### src/rtl/seq1001_pkg.sv
// ---------------------------------------------------------------------------
// seq1001_pkg
//   Shared definitions for the 1001 serial stimulus transmitter and its
//   non-overlapping Mealy reference model.
//
//   Contents:
//     tx_state_e   transmitter FSM states (TX_IDLE, TX_SHIFT)
//     det_state_e  reference detector states (DET_S0, DET_S1, DET_S10,
//                  DET_S100), 2-bit encoding
//     PATTERN      the detected sequence, 4'b1001, first bit in [3]
//     det_next()   next-state function of the reference detector
// ---------------------------------------------------------------------------
package seq1001_pkg;

    typedef enum logic [0:0] {
        TX_IDLE  = 1'b0,
        TX_SHIFT = 1'b1
    } tx_state_e;

    typedef enum logic [1:0] {
        DET_S0   = 2'd0,
        DET_S1   = 2'd1,
        DET_S10  = 2'd2,
        DET_S100 = 2'd3
    } det_state_e;

    localparam logic [3:0] PATTERN = 4'b1001;

    // Each state names the prefix of PATTERN already matched. A bit that
    // breaks the match falls back to S1 when it is a 1 (a fresh leading 1),
    // otherwise to S0. Completing the pattern from S100 returns to S0 so
    // that matches never share bits.
    function automatic det_state_e det_next(input det_state_e cur, input logic bitIn);
        det_state_e nxt;
        case (cur)
            DET_S0:   nxt = (bitIn == PATTERN[3]) ? DET_S1   : DET_S0;
            DET_S1:   nxt = (bitIn == PATTERN[2]) ? DET_S10  : DET_S1;
            DET_S10:  nxt = (bitIn == PATTERN[1]) ? DET_S100 : DET_S1;
            DET_S100: nxt = DET_S0;
            default:  nxt = DET_S0;
        endcase
        return nxt;
    endfunction

endpackage

### src/rtl/seq1001_ref_fsm.sv
// ---------------------------------------------------------------------------
// seq1001_ref_fsm
//   Golden non-overlapping 1001 Mealy detector. Clocked on the serial line
//   every cycle (idle bits included) and reports where a compliant detector
//   must fire. Usable on its own as the reference in detector benches.
//
//   Ports:
//     clk_i      rising-edge clock
//     rst_ni     asynchronous reset, active-low (state returns to DET_S0)
//     signal_i   serial bit observed this cycle
//     exp_out_o  1 in the same cycle as the final bit of a 1001 match
// ---------------------------------------------------------------------------
module seq1001_ref_fsm
    import seq1001_pkg::*;
(
    input  logic clk_i,
    input  logic rst_ni,
    input  logic signal_i,
    output logic exp_out_o
);

    det_state_e state_q;

    always_ff @(posedge clk_i or negedge rst_ni) begin
        if (!rst_ni) begin
            state_q <= DET_S0;
        end else begin
            state_q <= det_next(state_q, signal_i);
        end
    end

    // Mealy output: fires combinationally with the fourth pattern bit.
    assign exp_out_o = (state_q == DET_S100) & (signal_i == PATTERN[0]);

endmodule

### src/rtl/seq1001_tx.sv
// ---------------------------------------------------------------------------
// seq1001_tx
//   Serial stimulus transmitter for the 1001 detector path. Parallel words
//   arrive over a load/ready handshake and are shifted out MSB-first on a
//   registered 1-bit line, one bit per clock, with no gap between words
//   when load is held across the final bit.
//
//   Parameters:
//     WIDTH       bits per word, legal 2..32 (default 8)
//     IDLE_LEVEL  level driven on signal_o when no word is in flight
//
//   Ports:
//     clk_i      rising-edge clock
//     rst_ni     asynchronous reset, active-low; aborts any word in flight
//     load_i     word valid; accepted when load_i && ready_o at a rising edge
//     data_in_i  word to serialise, MSB first
//     ready_o    a word can be accepted this cycle
//     signal_o   registered serial output
//     busy_o     a word bit is on signal_o this cycle
//     last_o     the LSB of the word is on signal_o this cycle
//     exp_out_o  expected detector output (only with SEQ1001_TX_EXPECT_EN)
//
//   Build option:
//     SEQ1001_TX_EXPECT_EN  adds exp_out_o driven by an internal
//                           seq1001_ref_fsm watching signal_o.
// ---------------------------------------------------------------------------
module seq1001_tx
    import seq1001_pkg::*;
#(
    parameter int   WIDTH      = 8,
    parameter logic IDLE_LEVEL = 1'b0
) (
    input  logic             clk_i,
    input  logic             rst_ni,
    input  logic             load_i,
    input  logic [WIDTH-1:0] data_in_i,
    output logic             ready_o,
    output logic             signal_o,
    output logic             busy_o,
    output logic             last_o
`ifdef SEQ1001_TX_EXPECT_EN
    ,
    output logic             exp_out_o
`endif
);

    localparam int CW = $clog2(WIDTH);

    tx_state_e        state_q;
    logic [WIDTH-1:0] shift_q;
    logic [CW-1:0]    cnt_q;
    logic [CW-1:0]    cnt_d;
    logic             signal_q;
    logic             busy_q;
    logic             last_q;
    logic             accept;

    // Ready depends only on registered state so the sender may derive load
    // from it without creating a combinational loop.
    assign ready_o = (state_q == TX_IDLE) | last_q;
    assign accept  = load_i & ready_o;
    assign cnt_d   = cnt_q - CW'(1);

    // The MSB goes straight to the output register on the accepting edge;
    // shift_q keeps the remaining bits left-aligned so its top bit is always
    // the next one to send. The counter tracks bits still to come after the
    // one on the line and is only reloaded on accept.
    always_ff @(posedge clk_i or negedge rst_ni) begin
        if (!rst_ni) begin
            state_q  <= TX_IDLE;
            shift_q  <= '0;
            cnt_q    <= '0;
            signal_q <= IDLE_LEVEL;
            busy_q   <= 1'b0;
            last_q   <= 1'b0;
        end else if (accept) begin
            state_q  <= TX_SHIFT;
            shift_q  <= {data_in_i[WIDTH-2:0], 1'b0};
            cnt_q    <= CW'(WIDTH - 1);
            signal_q <= data_in_i[WIDTH-1];
            busy_q   <= 1'b1;
            last_q   <= 1'b0;
        end else if (state_q == TX_SHIFT) begin
            if (last_q) begin
                state_q  <= TX_IDLE;
                signal_q <= IDLE_LEVEL;
                busy_q   <= 1'b0;
                last_q   <= 1'b0;
            end else begin
                shift_q  <= {shift_q[WIDTH-2:0], 1'b0};
                cnt_q    <= cnt_d;
                signal_q <= shift_q[WIDTH-1];
                last_q   <= (cnt_d == '0);
            end
        end
    end

    assign signal_o = signal_q;
    assign busy_o   = busy_q;
    assign last_o   = last_q;

`ifdef SEQ1001_TX_EXPECT_EN
    seq1001_ref_fsm u_ref_fsm (
        .clk_i     (clk_i),
        .rst_ni    (rst_ni),
        .signal_i  (signal_q),
        .exp_out_o (exp_out_o)
    );
`endif

endmodule
### config.mk
export PLATFORM = asap7
export DESIGN_NAME = seq1001_tx
export DESIGN_NICKNAME = d
export VERILOG_FILES = /design/src/rtl/seq1001_pkg.sv /design/src/rtl/seq1001_ref_fsm.sv /design/src/rtl/seq1001_tx.sv
export SDC_FILE = /design/constraint.sdc
export NUM_CORES = 1
export LEC_CHECK = 0
export ABC_AREA = 1
export ABC_CLOCK_PERIOD_IN_PS = 155
export BUFFER_PORTS_ARGS = -buffer_cell BUFx2_ASAP7_75t_R
export CORE_MARGIN = 2
export CORE_UTILIZATION = 49
export CORNER = BC
export DETAILED_ROUTE_END_ITERATION = 10
export MAX_ROUTING_LAYER = M5
export PLACE_DENSITY_LB_ADDON = 0.15
export SLEW_MARGIN = 0
export SYNTH_ARGS = -nofsm -noshare
export SYNTH_HDL_FRONTEND = slang
export SYNTH_SLANG_ARGS = --single-unit
### constraint.sdc
# times in ps, capacitances in fF
create_clock -name clk_i -period 155 [get_ports clk_i]
set_clock_uncertainty 5 [all_clocks]
set_input_delay 7.75 -clock clk_i [delete_from_list [all_inputs] [get_ports clk_i]]
set_output_delay 7.75 -clock clk_i [all_outputs]
set_load 10 [all_outputs]
==> impl_results.md, run 1 <==
- Run status: completed
- Reg2reg start: state_q
- Nets: 147
- TritonCTS clock tree: built
- Gp weighted congestion: 0.508
- Grt ovf: 0
- Cell count after synthesis: 77
- Yosys warns: 1
- Final slew viol count: 0
- CP bufs+invs: 1
- M3 wire len: 110 um
- TritonRoute pass-1 iters: 2
- Die H: 8.82 um
- LEAKAGE: 8.66 nW
- Top Metal Used: M5
- Largest net degree at the start of global routing: 15
- Cts bufs inserted: 3
- WHS: 5.57 ps
- Post-Place Cells: 142
- Worst endpoint data arrival time: 165 ps
- Cell Area, Synth: 11.4 um^2
- I/O pin cnt: 15
- RSZ-0062 raised after global routing: false
- Levels on crit path: 5
- Worst-path clk slew: 20 ps
- Global-route wire length before repair: 362 um
- Routed vias: 829
- Starting Density: 0.523
- Row count: 17
- Worst-Skew Late Latency: 31 ps
- Avg Cell Area, Syn: 0.148 um^2
- Fmax: 6570 MHz
- Worst IR Drop VDD: 19,600 uV
- Commonest non-fill, non-tap cells in the layout: BUFx2 (37), NAND2x1 (17), DFFASRHQNx1 (14), TIEHIx1 (14), INVx1 (10)
- Max clock buf depth: 2
- Critical path's slowest cell: DFFASRHQNx1
- Min Clock Period, post-route: 152 ps
- Hold WC Path Type: input port to flop
- Post-DP Area: 14.4 um^2
- Sequential-to-total area share from yosys stat: 0.465
- M2 Wirelength: 88 um
- Hold depth: 5
- Vias in the first global route: 861
- Crit path kind: flop to flop
- Worst Max-Slew Pin Slew: 45.9 ps
- Root buffer cell: BUFx2
- Final hold vios: 0
- Maximum fanout along the worst path: 7
- Pwr Density: 50,100 mW/mm^2
- Sum Neg Setup Slack: 0 ps
- CP Cell Sequence: BUFx3, NOR2x2, NOR2x2, NAND2x1, NAND3x1
- Finished Layout Cells: 169
- GRT Total Usage: 0.0466
- DR vias/cell: 4.91
- Routed WL per cell: 1.30 um
- CP endpoint kind: flop
- DRC: 0
- Period utilization: 0.983
- R2R cell count: 5
- Clock Sinks: 14
- Die area: 77.8 um^2
- Detail Placement HPWL: 166 um
- Buffers on Ports: 14
- Final ANT Viol Nets: 0
- H-tree depth: 1
- Rel. slew slack: 0.857
- Core area: 21.8 um^2
- Hold Path Sink: shift_q[3]
- Flop2flop setup slack: 3 ps
- Final core utilization: 0.761
- N_diodes: 0
- Crit-path max cell delay: 55 ps
- Reg-to-reg endpoint: shift_q[4]
- Synth cell types: 19
- Max-cap violations: 0
- Layout fillers: 119
- Final setup viols: 0
- Critical path's top delay family: simple AND/OR/NAND/NOR gates
- Initial DRC Count: 1
- Ratio of cells with drive above 1 in the final layout: 0.422
- Critical path data required time: 167 ps
- HP Start: data_in_i[2]
- Crit start category: flop
- Routed wire length: 220 um
- Die X: 8.82 um
- #FFs+latches synth: 14
- M4 WL: 10 um
- Most used cell, CP: NOR2x2
- Area Overhead vs Synth: 45.5%
- Finished Cell Area: 16.6 um^2
- Commonest non-fill, non-tap cell in the layout: BUFx2
==> worst register-to-register path, stage by stage, from the launching register on <==
cell	delay, ps
DFFASRHQNx1	55
BUFx3	22
NOR2x2	20
NOR2x2	17
NAND2x1	10
NAND3x1	10
==> cell usage after synthesis <==
library cell | number | area, um^2
NAND2x1 | 17 | 1.49
DFFASRHQNx1 | 14 | 5.31
INVx1 | 10 | 0.437
NOR2x1 | 7 | 0.612
AOI21x1 | 4 | 0.467
AOI22x1 | 4 | 0.583
NAND2x2 | 4 | 0.583
INVx5 | 2 | 0.204
NAND3x1 | 2 | 0.321
NOR2x2 | 2 | 0.292
OAI21x1 | 2 | 0.233
OR2x2 | 2 | 0.175
AND3x1 | 1 | 0.0875
AO21x1 | 1 | 0.0875
INVx3 | 1 | 0.0729
NOR3x1 | 1 | 0.160
OA21x2 | 1 | 0.102
OAI22x1 | 1 | 0.146
TIEHIx1 | 1 | 0.0437
==> worst max-delay path by stage <==
stage,endpoint,from,slack [ps]
5_1_grt,shift_q[4],state_q,0.4
2_1_floorplan,shift_q[4],last_o,-8
3_5_place_dp,shift_q[4],last_o,-1
6_report,shift_q[4],state_q,3
3_3_place_gp,shift_q[4],last_o,1
4_1_cts,ready_o,state_q,0.6
==> through the flow <==
stage          setup WS (ps)  power (mW)
2_1_floorplan          -8.44       0.618
3_3_place_gp            1.49       0.698
3_5_place_dp           -1.00       0.702
4_1_cts                0.550       0.832
5_1_grt                0.405       0.856
6_report                2.71       0.830
==> flip-flops by register name (all words and copies together), names as in the netlist <==
signal / cells
last_o: 1
shift_q: 7
cnt_q: 3
busy_o: 1
signal_o: 1
state_q: 1
==> routing by layer <==
layer  vias to the layer above  track usage
M1                         340            -
M2                         458       0.0704
M3                          21       0.0736
M4                          10       0.0163
M5                           0       0.0138
M6                           0            -
M7                           -            -
==> power breakdown <==
| part | switching [mW] | leakage (nW) | internal (mW) | total [mW] |
|---|---|---|---|---|
| clock | 0.0447 | 0.283 | 0.0550 | 0.0997 |
| combinational | 0.309 | 6.81 | 0.184 | 0.493 |
| sequential | 0.0363 | 1.56 | 0.201 | 0.238 |
| total | 0.390 | 8.66 | 0.441 | 0.830 |
==> area by class of cell <==
class / count / area [um^2] / area share
clock buffers: 4 / 0.394 / 0.0237
inverters: 13 / 0.714 / 0.0431
multi-input cells: 49 / 5.34 / 0.322
flip-flops and latches: 14 / 5.31 / 0.320
well taps: 34 / 0.991 / 0.0598
tie cells: 14 / 0.612 / 0.0369
repair buffers: 41 / 3.24 / 0.195
==> kinds of logic after synthesis <==
kind of cell	count (synthesis)	synth area share
other	1	0.00384
buffers and inverters	13	0.0627
DFF	14	0.465
AOI/OAI and AO/OA	13	0.142
and+or+nand+nor	36	0.326
==> what timing repair did <==
action / in CTS / in global routing
setup buffers: 3 / 0
gates resized for setup: 0 / 2
endpoints found under the hold margin: 23 / 0
setup endpoints to repair: 7 / 2
hold buffers: 21 / 0
pin swaps: 0 / 3
Note: power is estimated with default switching activity, not from simulation.
==> run 2, diff against run 1 <==
==> constraint.sdc (replaced) <==
# times in ps, capacitances in fF
create_clock -name clk_i -period 155 [get_ports clk_i]
set_clock_uncertainty 5 [all_clocks]
set_input_delay 23.25 -clock clk_i [delete_from_list [all_inputs] [get_ports clk_i]]
set_output_delay 23.25 -clock clk_i [all_outputs]
set_load 10 [all_outputs]
==> run 2 against run 1 <==
Effect of this change: sequential cell count did not move; global-route usage fell by 0.12 points; sequential share of layout area is 0.056 points higher; utilization down 0.13 points; non-clock buffer count shrank 5; worst hold slack got worse by 4.7 ps; first-iteration DRC count grew to 4.0 times the previous value; critical path depth shrank 2.
==> impl_results.md, run 2 (synthesis results as in run 1) <==
- Initial DRC Count: 4 (was 1)
- Vias in the first global route: 837 (was 861)
- Routed vias: 816 (was 829)
- Sw Share: 0.452 (was 0.469)
- Grt ovf: 0 (unchanged)
- Worst Max-Slew Pin Slew: 44.7 ps (was 45.9 ps)
- CP Cell Sequence: INVx5, NAND2x2, BUFx6f (was BUFx3, NOR2x2, NOR2x2, NAND2x1, NAND3x1)
- Worst-Skew Late Latency: 31 ps (about the same)
- M2 Wirelength: 82 um (was 88 um)
- Final hold vios: 0 (unchanged)
- Most flops, register: shift_q (unchanged)
- Cts bufs inserted: 3 (unchanged)
- Largest net degree at the start of global routing: 15 (unchanged)
- Starting Density: 0.523 (unchanged)
- TritonRoute pass-1 iters: 2 (unchanged)
- Combinational fraction of design power: 0.619 (was 0.594)
- Final ANT Viol Nets: 0 (unchanged)
- DR vias/cell: 4.98 (was 4.91)
- Period utilization: 0.987 (was 0.983)
- R2R cell count: 6 (was 5)
- Reg-to-reg endpoint: shift_q[7] (was shift_q[4])
- Root buffer cell: BUFx2 (unchanged)
- Sum Neg Setup Slack: 0 ps (unchanged)
- Maximum fanout along the worst path: 4 (was 7)
- Run status: completed (unchanged)
- Gp weighted congestion: 0.508 (unchanged)
- Nets: 142 (was 147)
- DRC: 0 (unchanged)
- Crit path kind: flop to output port (was flop to flop)
- Commonest non-fill, non-tap cell in the layout: BUFx2 (unchanged)
- Sequential Power Share: 0.268 (was 0.286)
- Crit-path max cell delay: 55 ps (about the same)
- Fmax: 6530 MHz (was 6570 MHz)
- Min Clock Period, post-route: 153 ps (was 152 ps)
- H-tree depth: 1 (unchanged)
- Global-route wire length before repair: 355 um (was 362 um)
- I/O pin cnt: 15 (unchanged)
- Core area: 21.8 um^2 (unchanged)
- M3 wire len: 108 um (was 110 um)
- WHS: 0.888 ps (was 5.57 ps)
- Net Switching: 0.400 mW (was 0.390 mW)
- Row count: 17 (unchanged)
- Setup ws final: 1.96 ps (was 2.71 ps)
- Crit start category: flop (unchanged)
- Ratio of cells with drive above 1 in the final layout: 0.400 (was 0.422)
- N_diodes: 0 (unchanged)
- Int Power: 0.485 mW (was 0.441 mW)
- Worst endpoint data arrival time: 125 ps (was 165 ps)
- Reg2reg start: state_q (unchanged)
- Biggest regs: shift_q: 7 flops, cnt_q: 3 flops (unchanged)
- GRT Total Usage: 0.0455 (was 0.0466)
- Die X: 8.82 um (unchanged)
- Buffers on Ports: 14 (unchanged)
- Max clock buf depth: 2 (unchanged)
- Routed wire length: 217 um (was 220 um)
- Max-cap violations: 0 (unchanged)
- Flop2flop setup slack: 3 ps (about the same)
- Clock Sinks: 14 (unchanged)
- Die area: 77.8 um^2 (unchanged)
- RSZ-0062 raised after global routing: true (was false)
- Die H: 8.82 um (unchanged)
- Final setup viols: 0 (unchanged)
- Pwr Density: 53,400 mW/mm^2 (was 50,100 mW/mm^2)
- Rel. slew slack: 0.860 (was 0.857)
- Commonest non-fill, non-tap cells in the layout: BUFx2 (23), NAND2x1 (17), DFFASRHQNx1 (14), TIEHIx1 (14), BUFx3 (12) (was BUFx2 (37), NAND2x1 (17), DFFASRHQNx1 (14), TIEHIx1 (14), INVx1 (10))
- Final slew viol count: 0 (unchanged)
- Critical path's slowest cell: DFFASRHQNx1 (unchanged)
- CP endpoint kind: output port (was flop)
- TritonCTS clock tree: built (unchanged)
- Worst IR Drop VDD: 22,200 uV (was 19,600 uV)
- Post-Place Worst Slack: -1.00 ps (unchanged)
- Max reg flops: 7 (unchanged)
- Hold WC Path Type: input port to asynchronous set/reset pin (was input port to flop)
- M4 WL: 15 um (was 10 um)
- LEAKAGE: 9.38 nW (was 8.66 nW)
- Detail Placement HPWL: 166 um (unchanged)
- Critical path data required time: 127 ps (was 167 ps)
- Area Overhead vs Synth: 45.3% (was 45.5%)
- Clk pwr share: 0.113 (was 0.120)
- Routed WL per cell: 1.32 um (was 1.30 um)
- Worst-path clk slew: 19 ps (was 20 ps)
-- run 2: cell count changes in the layout (fill, tap and decap cells not counted) --
| cell | change |
|---|---|
| BUFx12f | +1 |
| BUFx2 | -14 |
| BUFx3 | +8 |
| BUFx4f | -1 |
| BUFx6f | +1 |
-- run 2: worst max-delay path: cells and delay by family, from the launching register on --
kind	cells	cell delay, ps
flip-flops	1	55
buffers and inverters	2	28
AND/OR/NAND/NOR	1	8
-- run 2: cell type report --
class | count | area, um^2
multi-input cells | 49 | 5.34
flip-flops and latches | 14 | 5.31
fillers | 110 | 5.25
repair buffers | 36 | 3.21
well taps | 34 | 0.991
inverters | 13 | 0.714
tie cells | 14 | 0.612
clock buffers | 4 | 0.394
-- run 2: what timing repair did --
item | CTS | global route
endpoints found under the hold margin | 21 | 0
gates resized for setup | 4 | 3
endpoints found under the setup margin | 7 | 4
hold buffers | 8 | 0
setup buffers | 4 | 6
pin swaps | 1 | 5
-- run 2: power by group through the flow --
stage,sequential [mW],combinational (mW),clock (mW)
6_report,0.237,0.548,0.0999
5_1_grt,0.240,0.567,0.106
4_1_cts,0.237,0.508,0.101
3_5_place_dp,0.253,0.449,0
3_3_place_gp,0.251,0.446,0
2_1_floorplan,0.250,0.368,0
-- run 2: metrics by stage --
stage                     std cells  area [um^2]  utilization  power (mW)
after floorplan                  90         12.0            -       0.618
after global placement          142         14.4        0.660       0.698
after detailed placement        142         14.4        0.660       0.702
after CTS                       158         15.9        0.727       0.846
after global routing            164         16.6        0.759       0.913
final                           164         16.6        0.759       0.885
-- run 2: how the worst max path moves through the flow --
stage / slack [ps] / to / from
6_report: 2 / ready_o / state_q
3_5_place_dp: -1 / shift_q[4] / last_o
2_1_floorplan: -8 / shift_q[4] / last_o
3_3_place_gp: 1 / shift_q[4] / last_o
5_1_grt: -3 / ready_o / state_q
4_1_cts: -2 / ready_o / state_q
-- run 2: per-layer routing --
| layer | GRT usage | part of all wire |
|---|---|---|
| M7 | - | 0 |
| M6 | - | 0 |
| M5 | 0.0133 | 0.046 |
| M4 | 0.0168 | 0.069 |
| M3 | 0.0704 | 0.50 |
| M2 | 0.0695 | 0.38 |
==> run 3, diff against run 2 <==
--- a/config.mk
+++ b/config.mk
@@ -14,6 +14,7 @@
 export DETAILED_ROUTE_END_ITERATION = 10
 export MAX_ROUTING_LAYER = M5
 export PLACE_DENSITY_LB_ADDON = 0.15
+export SETUP_SLACK_MARGIN = 15.0
 export SLEW_MARGIN = 0
 export SYNTH_ARGS = -nofsm -noshare
 export SYNTH_HDL_FRONTEND = slang
==> run 3 against run 2 <==
Effect of this change: the flow now finishes with violations (setup timing); routed wire length rose by 18%; via count rose by 13%; die area did not move; highest routed layer unchanged.
==> impl_results.md, run 3 (synthesis results as in run 1) <==
- Run status: finished, violations left (was completed)
- Violated checks: setup timing
- Die X: 8.82 um (unchanged)
- Busiest layer in global routing: M3 (unchanged)
- TritonRoute pass-1 iters: 3 (was 2)
- Max-cap violations: 0 (unchanged)
- Layout fillers: 86 (was 110)
- Final ANT Viol Nets: 0 (unchanged)
- Final hold vios: 0 (unchanged)
- Maximum fanout along the worst path: 2 (was 4)
- RSZ-0062 raised after global routing: true (unchanged)
- Period utilization: 1.01 (was 0.987)
- Routed vias: 922 (was 816)
- Detail Placement HPWL: 164 um (was 166 um)
- Worst endpoint data arrival time: 128 ps (was 125 ps)
- HP Start: data_in_i[5]
- Most flops, register: shift_q (unchanged)
- Reg2reg start: state_q (unchanged)
- Worst IR Drop VDD: 23,200 uV (was 22,200 uV)
- Setup ws final: -1.53 ps (was 1.96 ps)
- Hold WC Path Type: input port to flop (was input port to asynchronous set/reset pin)
- Worst Setup SP: state_q (unchanged)
- Post-DP Area: 14.3 um^2 (was 14.4 um^2)
- Worst Max-Slew Pin Slew: 45.1 ps (was 44.7 ps)
- Final slew viol count: 0 (unchanged)
- Crit start category: flop (unchanged)
- Routed wire length: 257 um (was 217 um)
- GRT Total Usage: 0.0522 (was 0.0455)
- N_diodes: 0 (unchanged)
- GRT M4 Usage: 0.0136 (was 0.0168)
- LEAKAGE: 11.1 nW (was 9.38 nW)
- Routed WL per cell: 1.47 um (was 1.32 um)
- Cts bufs inserted: 3 (unchanged)
- Commonest non-fill, non-tap cells in the layout: BUFx2 (24), BUFx3 (17), NAND2x1 (15), DFFASRHQNx1 (14), TIEHIx1 (14) (was BUFx2 (23), NAND2x1 (17), DFFASRHQNx1 (14), TIEHIx1 (14), BUFx3 (12))
- CP endpoint kind: output port (unchanged)
- Global-route wire length before repair: 383 um (was 355 um)
- TritonCTS clock tree: built (unchanged)
- Root buffer cell: BUFx2 (unchanged)
- Hold depth: 4
- Min Clock Period, post-route: 157 ps (was 153 ps)
- Rel. slew slack: 0.859 (was 0.860)
- Starting Density: 0.523 (unchanged)
- Gp weighted congestion: 0.511 (was 0.508)
- DR vias/cell: 5.27 (was 4.98)
- Largest net degree at the start of global routing: 15 (unchanged)
- Crit path kind: flop to output port (unchanged)
- Die H: 8.82 um (unchanged)
- Nets: 153 (was 142)
- Row count: 17 (unchanged)
- Die area: 77.8 um^2 (unchanged)
- Critical path data required time: 127 ps (about the same)
- Worst-path clk slew: 20 ps (was 19 ps)
- Finished Cell Area: 18.1 um^2 (was 16.6 um^2)
- Core area: 21.8 um^2 (unchanged)
- Worst-Skew Late Latency: 32 ps (was 31 ps)
- H-tree depth: 1 (unchanged)
- Sum Neg Setup Slack: -1.53 ps (was 0 ps)
- Area Overhead vs Synth: 58.7% (was 45.3%)
- DRC: 0 (unchanged)
- Fmax: 6390 MHz (was 6530 MHz)
- Clock Sinks: 14 (unchanged)
- M2 Usage GRT: 0.0754 (was 0.0695)
- Biggest regs: shift_q: 7 flops, cnt_q: 3 flops (unchanged)
- Max reg flops: 7 (unchanged)
- Finished Layout Cells: 175 (was 164)
- Pwr Density: 55,000 mW/mm^2 (was 53,400 mW/mm^2)
- Max clock buf depth: 2 (unchanged)
- Commonest non-fill, non-tap cell in the layout: BUFx2 (unchanged)
- Post-Place Cells: 141 (was 142)
- Vias in the first global route: 854 (was 837)
- WHS: 6.68 ps (was 0.888 ps)
- Ratio of cells with drive above 1 in the final layout: 0.475 (was 0.400)
- R2R cell count: 7 (was 6)
- Initial DRC Count: 12 (was 4)
- Final setup viols: 1 (was 0)
- M3 GRT Util: 0.0807 (was 0.0704)
- Buffers on Ports: 14 (unchanged)
- I/O pin cnt: 15 (unchanged)
- Post-Place Worst Slack: 5.71 ps (was -1.00 ps)
- Grt ovf: 0 (unchanged)
## run 3: cell types whose count changed in the layout (fill, tap and decap cells not counted), moves of 2 or more
| cell | previous run | this run |
|---|---|---|
| BUFx3 | 12 | 17 |
| NAND2x1 | 17 | 15 |
| BUFx6f | 3 | 7 |
| NAND2x2 | 4 | 6 |
## run 3: area by class of cell
cell class | instances | area, um^2 | area share
inverter | 13 | 0.729 | 0.0403
tie | 14 | 0.612 | 0.0338
multi-input combinational | 49 | 5.64 | 0.312
clock buffer | 4 | 0.394 | 0.0218
timing repair buffer | 47 | 4.42 | 0.244
tap | 34 | 0.991 | 0.0548
sequential | 14 | 5.31 | 0.293
## run 3: final timing paths
| kind | end | slack, ps |
|---|---|---|
| max in group asynchronous | shift_q[5] | 98 |
| min in group asynchronous | signal_o | 11 |
| hold / removal | shift_q[6] | 7 |
| hold reg to reg | shift_q[1] | 33 |
| setup / recovery | ready_o | -2 |
| setup reg to reg | shift_q[7] | 0.9 |
## run 3: per-stage QoR
stage | util | total power, mW
final | 0.830 | 0.996
after global routing | 0.830 | 1.03
after CTS | 0.778 | 0.907
after detailed placement | 0.656 | 0.698
after global placement | 0.656 | 0.693
after floorplan | - | 0.619
## run 3: per-layer routing
metal,share of wire,wire [um]
M2,0.34,87
M3,0.50,128
M4,0.089,23
M5,0.066,17
M6,0,0
M7,0,0
## run 3: worst max-delay path: stages (launching register included)
cell,delay [ps]
DFFASRHQNx1,45
BUFx3,18
INVx5,6
NAND2x2,8
BUFx6f,17
## run 3: timing repair
action / in CTS / in global routing
gates resized for setup: 13 / 8
setup buffers: 10 / 9
pin swaps: 15 / 17
setup endpoints to repair: 13 / 17
hold endpoints to repair: 22 / 0
hold buffers: 11 / 0
## run 3: where the power goes
group          total (mW)  switching, mW  internal (mW)
registers           0.237         0.0353          0.201
clock network       0.102         0.0467         0.0550
logic               0.658          0.358          0.299
